[config.mk]
export PLATFORM = asap7
export DESIGN_NAME = butterfly_cordic_pipe_flat
export DESIGN_NICKNAME = d
export VERILOG_FILES = /design/src/rtl/butterfly_cordic_pipe_if.sv /design/src/rtl/butterfly_cordic_pipe.sv /design/src/flat_wrapper.sv
export SDC_FILE = /design/constraint.sdc
export NUM_CORES = 2
export LEC_CHECK = 0
export ABC_AREA = 1
export BUFFER_PORTS_ARGS = -buffer_cell BUFx2_ASAP7_75t_R
export CORE_MARGIN = 2.5
export CORE_UTILIZATION = 57
export CORNER = BC
export DETAILED_ROUTE_END_ITERATION = 8
export GPL_TIMING_DRIVEN = 0
export HOLD_SLACK_MARGIN = 10.0
export PLACE_DENSITY_LB_ADDON = 0.12
export SLEW_MARGIN = 20
export SYNTH_ARGS = -nofsm -noshare
export SYNTH_HDL_FRONTEND = slang
export SYNTH_SLANG_ARGS = --single-unit
[constraint.sdc]
# times in ps, capacitances in fF
create_clock -name clk_i -period 885 [get_ports clk_i]
set_input_delay 132.75 -clock clk_i [delete_from_list [all_inputs] [get_ports clk_i]]
set_output_delay 132.75 -clock clk_i [all_outputs]
set_load 1 [all_outputs]
[src/rtl/butterfly_cordic_pipe_if.sv]
// Streaming butterfly bus: input sample with twiddle/control, output pair,
// valid/ready in both directions and the sticky overflow flag.
//   slave  : view of the butterfly itself
//   master : view of the upstream/downstream stage driving it
interface butterfly_cordic_pipe_if #(
  parameter int unsigned DATA_WIDTH = 16,
  parameter int unsigned ANGLE_BITS = 16
);
  logic                       valid_i;
  logic                       ready_o;
  logic [ANGLE_BITS-1:0]      twid_i;
  logic                       inv_i;
  logic                       scale_i;
  logic [1:0][DATA_WIDTH-1:0] a_i;
  logic [1:0][DATA_WIDTH-1:0] b_i;
  logic [1:0][DATA_WIDTH-1:0] a_o;
  logic [1:0][DATA_WIDTH-1:0] b_o;
  logic                       valid_o;
  logic                       ready_i;
  logic                       ovf_o;

  modport slave (
    input  valid_i, twid_i, inv_i, scale_i, a_i, b_i, ready_i,
    output ready_o, a_o, b_o, valid_o, ovf_o
  );

  modport master (
    output valid_i, twid_i, inv_i, scale_i, a_i, b_i, ready_i,
    input  ready_o, a_o, b_o, valid_o, ovf_o
  );
endinterface

[src/rtl/butterfly_cordic_pipe.sv]
// Fully pipelined radix-2 butterfly with CORDIC twiddle rotation.
//   a_o = a + W*b, b_o = a - W*b, W = e^(-/+ j*2*pi*k/2^ANGLE_BITS) (inv_i selects +)
//   Optional per-sample halving (scale_i, round-half-up). One butterfly per cycle.
// Ports:
//   clk_i  : clock
//   rst    : synchronous active-high reset
//   bus    : butterfly_cordic_pipe_if.slave (valid/ready in, twid/inv/scale,
//            a/b in, a/b out, valid/ready out, sticky ovf_o)
// Build option:
//   BFLY_SAT_EN : clamp butterfly results to DATA_WIDTH and flag ovf_o;
//                 when undefined results wrap and ovf_o is tied low.
// Latency is ITERS+3 enabled cycles: quadrant, ITERS micro-rotations, gain, butterfly.
module butterfly_cordic_pipe #(
  parameter int unsigned DATA_WIDTH = 16,
  parameter int unsigned FRAC_BITS  = 15,
  parameter int unsigned ITERS      = 14,
  parameter int unsigned ANGLE_BITS = FRAC_BITS + 1
) (
  input  logic                  clk_i,
  input  logic                  rst,
  butterfly_cordic_pipe_if.slave bus
);

  localparam int unsigned DW   = DATA_WIDTH;
  localparam int unsigned XW   = DW + 2;          // CORDIC datapath
  localparam int unsigned ZW   = ANGLE_BITS + 2;  // angle accumulator
  localparam int unsigned GW   = DW + 1;          // rotated b after gain
  localparam int unsigned SW   = DW + 2;          // butterfly sums
  localparam int unsigned GC_W = FRAC_BITS + 2;   // signed gain constant
  localparam int unsigned PW   = XW + GC_W;       // gain product
  localparam real         PI   = 3.14159265358979;

  // Elaboration-time helpers (real arithmetic only, no math library needed)
  function automatic real pow2r(input int n);
    real r;
    r = 1.0;
    for (int i = 0; i < n; i++) r = r * 2.0;
    return r;
  endfunction

  // atan(2^-i) in angle codes (2^ANGLE_BITS per turn), Taylor series for i>0
  function automatic int atan_code(input int i);
    real x, term, acc, sgn;
    if (i == 0) begin
      acc = PI / 4.0;
    end else begin
      x    = 1.0 / pow2r(i);
      term = x;
      acc  = 0.0;
      sgn  = 1.0;
      for (int n = 0; n < 40; n++) begin
        acc  = acc + sgn * term / $itor(2 * n + 1);
        term = term * x * x;
        sgn  = -sgn;
      end
    end
    return $rtoi(acc * pow2r(int'(ANGLE_BITS)) / (2.0 * PI) + 0.5);
  endfunction

  // round(2^FRAC_BITS / K), K = prod sqrt(1 + 2^-2i); sqrt via Newton iteration
  function automatic int gain_code();
    real k2, s;
    k2 = 1.0;
    for (int i = 0; i < int'(ITERS); i++) k2 = k2 * (1.0 + 1.0 / pow2r(2 * i));
    s = k2;
    for (int n = 0; n < 40; n++) s = 0.5 * (s + k2 / s);
    return $rtoi(pow2r(int'(FRAC_BITS)) / s + 0.5);
  endfunction

  localparam logic signed [GC_W-1:0] GAIN_S = GC_W'(gain_code());
  localparam logic signed [PW-1:0]   HALF_S = $signed(PW'(1) << (FRAC_BITS - 1));
  localparam logic signed [SW-1:0]   ONE_S  = $signed(SW'(1));
  localparam logic signed [SW-1:0]   S_MAX  = $signed(SW'({1'b0, {(DW-1){1'b1}}}));
  localparam logic signed [SW-1:0]   S_MIN  = ~S_MAX;

  // Two's complement negate that maps the most negative code to the maximum
  function automatic logic signed [DW-1:0] sneg(input logic signed [DW-1:0] v);
    if (v == $signed({1'b1, {(DW-1){1'b0}}})) return $signed({1'b0, {(DW-1){1'b1}}});
    return -v;
  endfunction

  // Arithmetic right shift with round-half-up, keeps the CORDIC error zero-mean
  function automatic logic signed [XW-1:0] rsh(input logic signed [XW-1:0] v,
                                               input int unsigned sh);
    logic signed [XW-1:0] bias;
    if (sh == 0) return v;
    bias = $signed(XW'(1) << (sh - 1));
    return (v + bias) >>> sh;
  endfunction

`ifdef BFLY_SAT_EN
  // {saturated, value}: optional halving then clamp to DW bits
  function automatic logic [DW:0] narrow(input logic signed [SW-1:0] s, input logic sc);
    logic signed [SW-1:0] v;
    v = sc ? ((s + ONE_S) >>> 1) : s;
    if (v > S_MAX) return {1'b1, DW'(S_MAX)};
    if (v < S_MIN) return {1'b1, DW'(S_MIN)};
    return {1'b0, DW'(v)};
  endfunction
`else
  // Optional halving then wrap to DW bits
  function automatic logic [DW-1:0] narrow(input logic signed [SW-1:0] s, input logic sc);
    logic signed [SW-1:0] v;
    v = sc ? ((s + ONE_S) >>> 1) : s;
    return DW'(v);
  endfunction
`endif

  // Pipeline registers
  logic                  r_valid_o;
  logic [1:0][DW-1:0]    r_a_o;
  logic [1:0][DW-1:0]    r_b_o;
  logic [ITERS+1:0]      r_vld;
  logic [ITERS+1:0]      r_sc;
  logic [1:0][DW-1:0]    r_a [0:ITERS+1];
  logic signed [XW-1:0]  r_x [0:ITERS];
  logic signed [XW-1:0]  r_y [0:ITERS];
  logic signed [ZW-1:0]  r_z [0:ITERS-1];
  logic signed [GW-1:0]  r_gx;
  logic signed [GW-1:0]  r_gy;

  logic                  w_en;
  logic [ANGLE_BITS-1:0] w_rot;
  logic signed [DW-1:0]  w_bre, w_bim, w_qx, w_qy;

  // Global enable: advance unless a valid output is being held back
  assign w_en        = bus.ready_i | ~r_valid_o;
  assign bus.ready_o = w_en;

  // Counter-clockwise rotation code: -k for forward, +k for inverse
  assign w_rot = bus.inv_i ? bus.twid_i : ANGLE_BITS'(0) - bus.twid_i;
  assign w_bre = $signed(bus.b_i[0]);
  assign w_bim = $signed(bus.b_i[1]);

  // Quadrant pre-rotation by multiples of 90 degrees
  always_comb begin
    w_qx = w_bre;
    w_qy = w_bim;
    unique case (w_rot[ANGLE_BITS-1 -: 2])
      2'd0: begin w_qx = w_bre;       w_qy = w_bim;       end
      2'd1: begin w_qx = sneg(w_bim); w_qy = w_bre;       end
      2'd2: begin w_qx = sneg(w_bre); w_qy = sneg(w_bim); end
      default: begin w_qx = w_bim;    w_qy = sneg(w_bre); end
    endcase
  end

  // Stage valid bits and scale delay line
  always_ff @(posedge clk_i) begin
    if (rst) begin
      r_vld <= '0;
    end else if (w_en) begin
      r_vld <= {r_vld[ITERS:0], bus.valid_i};
    end
  end

  // Data stage 0 and the a/scale delay lines (no reset needed on data)
  always_ff @(posedge clk_i) begin
    if (w_en) begin
      r_x[0] <= XW'(w_qx);
      r_y[0] <= XW'(w_qy);
      r_z[0] <= $signed(ZW'(w_rot[ANGLE_BITS-3:0]));
      r_a[0] <= bus.a_i;
      r_sc   <= {r_sc[ITERS:0], bus.scale_i};
      for (int k = 1; k <= int'(ITERS) + 1; k++) r_a[k] <= r_a[k-1];
    end
  end

  // CORDIC micro-rotation stages 1..ITERS
  for (genvar gi = 1; gi <= int'(ITERS); gi++) begin : g_stage
    localparam int unsigned          SH     = gi - 1;
    localparam logic signed [ZW-1:0] ATAN_C = ZW'(atan_code(gi - 1));
    logic signed [XW-1:0] w_xs, w_ys;
    logic                 w_neg;

    assign w_xs  = rsh(r_x[gi-1], SH);
    assign w_ys  = rsh(r_y[gi-1], SH);
    assign w_neg = r_z[gi-1][ZW-1];

    always_ff @(posedge clk_i) begin
      if (w_en) begin
        if (!w_neg) begin
          r_x[gi] <= r_x[gi-1] - w_ys;
          r_y[gi] <= r_y[gi-1] + w_xs;
        end else begin
          r_x[gi] <= r_x[gi-1] + w_ys;
          r_y[gi] <= r_y[gi-1] - w_xs;
        end
      end
    end

    // Last stage needs no residual angle
    if (gi < int'(ITERS)) begin : g_z
      always_ff @(posedge clk_i) begin
        if (w_en) r_z[gi] <= w_neg ? r_z[gi-1] + ATAN_C : r_z[gi-1] - ATAN_C;
      end
    end
  end

  // CORDIC gain compensation, rounded
  logic signed [PW-1:0] w_px, w_py;
  assign w_px = PW'(r_x[ITERS]) * PW'(GAIN_S);
  assign w_py = PW'(r_y[ITERS]) * PW'(GAIN_S);

  always_ff @(posedge clk_i) begin
    if (w_en) begin
      r_gx <= GW'((w_px + HALF_S) >>> FRAC_BITS);
      r_gy <= GW'((w_py + HALF_S) >>> FRAC_BITS);
    end
  end

  // Butterfly sums
  logic signed [SW-1:0] w_are, w_aim, w_gre, w_gim;
  logic [DW-1:0]        w_oar, w_oai, w_obr, w_obi;
  logic                 w_sc;

  assign w_are = SW'($signed(r_a[ITERS+1][0]));
  assign w_aim = SW'($signed(r_a[ITERS+1][1]));
  assign w_gre = SW'(r_gx);
  assign w_gim = SW'(r_gy);
  assign w_sc  = r_sc[ITERS+1];

`ifdef BFLY_SAT_EN
  logic [DW:0] w_nar, w_nai, w_nbr, w_nbi;
  logic        w_sat;
  logic        r_ovf;

  assign w_nar = narrow(w_are + w_gre, w_sc);
  assign w_nai = narrow(w_aim + w_gim, w_sc);
  assign w_nbr = narrow(w_are - w_gre, w_sc);
  assign w_nbi = narrow(w_aim - w_gim, w_sc);
  assign w_oar = w_nar[DW-1:0];
  assign w_oai = w_nai[DW-1:0];
  assign w_obr = w_nbr[DW-1:0];
  assign w_obi = w_nbi[DW-1:0];
  assign w_sat = w_nar[DW] | w_nai[DW] | w_nbr[DW] | w_nbi[DW];

  // Sticky flag, set when a clamped sample is presented
  always_ff @(posedge clk_i) begin
    if (rst) begin
      r_ovf <= 1'b0;
    end else if (w_en && r_vld[ITERS+1] && w_sat) begin
      r_ovf <= 1'b1;
    end
  end
  assign bus.ovf_o = r_ovf;
`else
  assign w_oar = narrow(w_are + w_gre, w_sc);
  assign w_oai = narrow(w_aim + w_gim, w_sc);
  assign w_obr = narrow(w_are - w_gre, w_sc);
  assign w_obi = narrow(w_aim - w_gim, w_sc);
  assign bus.ovf_o = 1'b0;
`endif

  // Output register, held while downstream stalls
  always_ff @(posedge clk_i) begin
    if (rst) begin
      r_valid_o <= 1'b0;
      r_a_o     <= '0;
      r_b_o     <= '0;
    end else if (w_en) begin
      r_valid_o <= r_vld[ITERS+1];
      if (r_vld[ITERS+1]) begin
        r_a_o[0] <= w_oar;
        r_a_o[1] <= w_oai;
        r_b_o[0] <= w_obr;
        r_b_o[1] <= w_obi;
      end
    end
  end

  assign bus.valid_o = r_valid_o;
  assign bus.a_o     = r_a_o;
  assign bus.b_o     = r_b_o;

endmodule

[src/flat_wrapper.sv]
// flat-port wrapper written by rule: the top's interface ports become plain ports
module butterfly_cordic_pipe_flat 
#(
  parameter int unsigned DATA_WIDTH = 16,
  parameter int unsigned FRAC_BITS  = 15,
  parameter int unsigned ITERS      = 14,
  parameter int unsigned ANGLE_BITS = FRAC_BITS + 1
)
  (clk_i, rst, bus_valid_i, bus_twid_i, bus_inv_i, bus_scale_i, bus_a_i, bus_b_i, bus_ready_i, bus_ready_o, bus_a_o, bus_b_o, bus_valid_o, bus_ovf_o);
  butterfly_cordic_pipe_if #(.DATA_WIDTH(DATA_WIDTH), .ANGLE_BITS(ANGLE_BITS)) bus_i ();
  input  logic clk_i;
  input  logic rst;
  input wire logic [$bits(bus_i.valid_i)-1:0] bus_valid_i;
  input wire logic [$bits(bus_i.twid_i)-1:0] bus_twid_i;
  input wire logic [$bits(bus_i.inv_i)-1:0] bus_inv_i;
  input wire logic [$bits(bus_i.scale_i)-1:0] bus_scale_i;
  input wire logic [$bits(bus_i.a_i)-1:0] bus_a_i;
  input wire logic [$bits(bus_i.b_i)-1:0] bus_b_i;
  input wire logic [$bits(bus_i.ready_i)-1:0] bus_ready_i;
  output wire logic [$bits(bus_i.ready_o)-1:0] bus_ready_o;
  output wire logic [$bits(bus_i.a_o)-1:0] bus_a_o;
  output wire logic [$bits(bus_i.b_o)-1:0] bus_b_o;
  output wire logic [$bits(bus_i.valid_o)-1:0] bus_valid_o;
  output wire logic [$bits(bus_i.ovf_o)-1:0] bus_ovf_o;
  assign bus_i.valid_i = bus_valid_i;
  assign bus_i.twid_i = bus_twid_i;
  assign bus_i.inv_i = bus_inv_i;
  assign bus_i.scale_i = bus_scale_i;
  assign bus_i.a_i = bus_a_i;
  assign bus_i.b_i = bus_b_i;
  assign bus_i.ready_i = bus_ready_i;
  assign bus_ready_o = bus_i.ready_o;
  assign bus_a_o = bus_i.a_o;
  assign bus_b_o = bus_i.b_o;
  assign bus_valid_o = bus_i.valid_o;
  assign bus_ovf_o = bus_i.ovf_o;
  butterfly_cordic_pipe #(.DATA_WIDTH(DATA_WIDTH), .FRAC_BITS(FRAC_BITS), .ITERS(ITERS), .ANGLE_BITS(ANGLE_BITS)) u_core (.clk_i(clk_i), .rst(rst), .bus(bus_i));
endmodule
==> summary.txt <==
Drt
  • Routed WL: 37100 µm
  • Drt pass-1 iters: 4
  • DR DRC count: 0
  • WL per Instance: 2.80 µm
  • DRT iter0 DRCs: 1966
  • Routed Antenna Nets: 0
  • Vias per inst: 7.83
  • Vias: 103453

Die
  • Die span in x: 55.7 µm
  • Core box area: 2560 µm²
  • FP Rows: 187
  • Die Ht: 55.7 µm
  • IO Count: 153
  • Die area: 3110 µm²
  • Initial Util: 57.4%

Synth
  • XOR/XNOR Fraction of Synth Area: 12.2%
  • Post-Syn Area: 1470 µm²
  • Seq cells post-synth: 1398
  • Synth warn: 3
  • Count of different cell masters after synthesis: 43
  • Ys async rst share: 0%
  • Main synth FF type: DFFHQNx1
  • Compound-Gate Fraction of Synth Area: 22.9%
  • Adder-Cell Fraction of Synth Area: 6.33%
  • Net Count, Synth: 12854
  • Largest family of logic cells by synthesized area: compound AO/OA/AOI/OAI gates
  • Post-Synthesis Cells: 12365
  • Simple-Gate Fraction of Synth Area: 22.8%
  • Register area share after synthesis: 27.8%
  • Syn Area/Cell: 0.119 µm²

Timing
  • Fin. max-slew vios: 0
  • Slew HR: 43.6%
  • RSZ-0062 raised after global routing: false
  • Final TNS setup: 0 ps
  • Fin crit period: 760 ps
  • Skew final: 12.3 ps
  • Endpoints failing hold: 0
  • Highest clock rate: 1320 MHz
  • Setup violations, final: 0
  • Final critical-path share of the clock period: 85.9%
  • Actual slew at the worst max-slew pin: 180 ps

Clocking
  • Num Clock Sinks: 1398
  • Htree depth: 3
  • Postcts setup bufs: 0
  • CTS clk-pin slew, worst paths: 18 ps
  • Post-CTS Resized: 0
  • TritonCTS clock tree: built
  • Clock latency on the worst-skew pair: 87 ps
  • Clk root buf: BUFx16f
  • Longest Clk Path Bufs: 3
  • Hold buffer count at CTS: 0
  • CTS buffer count: 78

Placement
  • HPWL Detailed: 29600 µm
  • PortBufs: 149
  • Placer Congestion: 0.633

Cells and area
  • Most frequent cells in the layout: NOR2x1 (1886), INVx1 (1829), AO21x1 (1744), DFFHQNx1 (1398), NAND2x1 (907)
  • Share of layout cells above drive strength 1: 24.8%
  • Layout net count: 13083
  • Most common cell after layout, fill and taps aside: NOR2x1
  • # diodes: 0
  • Fill cells: 13807
  • Area Overhead vs Synth: 5.09%

Global route
  • Largest net degree at the start of global routing: 27
  • Vias in the first global route: 92671
  • First-pass GRT wire length: 53800 µm
  • Total GRT Usage: 13.9%
  • Global route total overflow: 0

Worst setup path
  • Crit Path Max Fanout: 10
  • Critical-path top delay cell: INVx1
  • Crit path kind: input pin to flop
  • Critical Path Source Type: input pin
  • Arrival @ worst endpoint: 823 ps
  • Crit end category: flop
  • Crit path top cell by count: BUFx2
  • Req. time, crit path: 948 ps
  • Critical Path Max Stage Delay: 49 ps

Worst hold path
  • Worst Hold Class: flop to flop

Outcome
  • Status: finished clean

Run
  • Total of max-cap violations: 0
## synth_stat cells (26+ instances only)
master	instances	area (µm²)
AND2x2	592	51.8
AND3x1	178	15.6
AO21x1	1744	153
AO22x1	37	4.86
AO32x1	139	16.2
AOI21x1	209	24.4
AOI22x1	26	3.79
BUFx2	500	36.5
DFFHQNx1	1398	408
FAx1	403	82.3
INVx1	1829	80.0
MAJx2	81	10.6
NAND2x1	907	79.3
NAND3x1	26	4.17
NOR2x1	1886	165
OA211x2	40	4.67
OA21x2	378	38.6
OAI21x1	330	38.5
OAI22x1	279	40.7
OR2x2	94	8.22
XNOR2x2	264	42.3
XOR2x2	847	136
## critical path, delay by kind of cell
family / cells / cell delay (ps)
buffers and inverters: 9 / 259
AO/OA/AOI/OAI: 9 / 176
AND/OR/NAND/NOR: 5 / 57
XOR/XNOR: 2 / 57
adder cells (fa/ha/maj): 4 / 93
## through the flow
step	area [µm²]	cells	util (%)	hold slack, ps	setup slack [ps]
floorplan	1470	12365	-	34.0	169
global placement	1490	13077	58.5	34.8	62.7
detailed placement	1490	13077	58.5	35.1	57.4
CTS	1540	13219	60.3	31.2	149
global route	1540	13219	60.3	33.4	120
finish	1540	13219	60.3	31.5	125
## kinds of logic after synthesis
logic type,Yosys count
simple gates,3770
xor+xnor,1115
buf+inv,2342
other cells,1
fa+ha+maj,484
compound gates,3255
flops,1398
## state kept, by name, indices dropped and copies added (netlist names)
signal and flops:
u_core.bus.a_o 32, u_core.r_z 222, u_core.r_gx 17, u_core.r_vld 16, u_core.r_a 512, u_core.bus.valid_o 1
u_core.bus.b_o 32, u_core.r_sc 16, u_core.r_x 266, u_core.r_gy 17, u_core.r_y 267
## path summary, 6_finish.rpt
path	endpoint	startpoint	cells after the start	slack, ps
max	u_core.r_y[1][89]	bus_ready_i	29	125
min	u_core.r_vld[10]	u_core.r_vld[9]	1	31
max reg2reg	u_core.r_y[1][89]	u_core.bus.valid_o	28	138
min reg2reg	u_core.r_vld[10]	u_core.r_vld[9]	1	31
## area by class of cell
class	count	area [µm²]	share of cell area, %
plain buffers	507	37.1	2.41
well taps	563	16.4	1.06
inverters	1835	80.4	5.21
tie cells	1	0.0437	0.00284
repair buffers	149	10.9	0.704
clock inverters	30	7.17	0.465
clock buffers	112	40.3	2.61
flip-flops and latches	1398	408	26.4
multi-input cells	8624	942	61.1
## metal layers
metal	part of all wire, %	wire length [µm]	vias up	track usage (%)
M7	0	0	-	0
M6	0.035	13	0	0
M5	2.9	1070	14	2.66
M4	11	4100	564	3.65
M3	50	18600	5879	30.0
M2	36	13300	58083	31.1
M1	-	-	38913	-
Power is not shown: default switching activity piles up to over one toggle a cycle in this logic, so the estimate is an artifact.
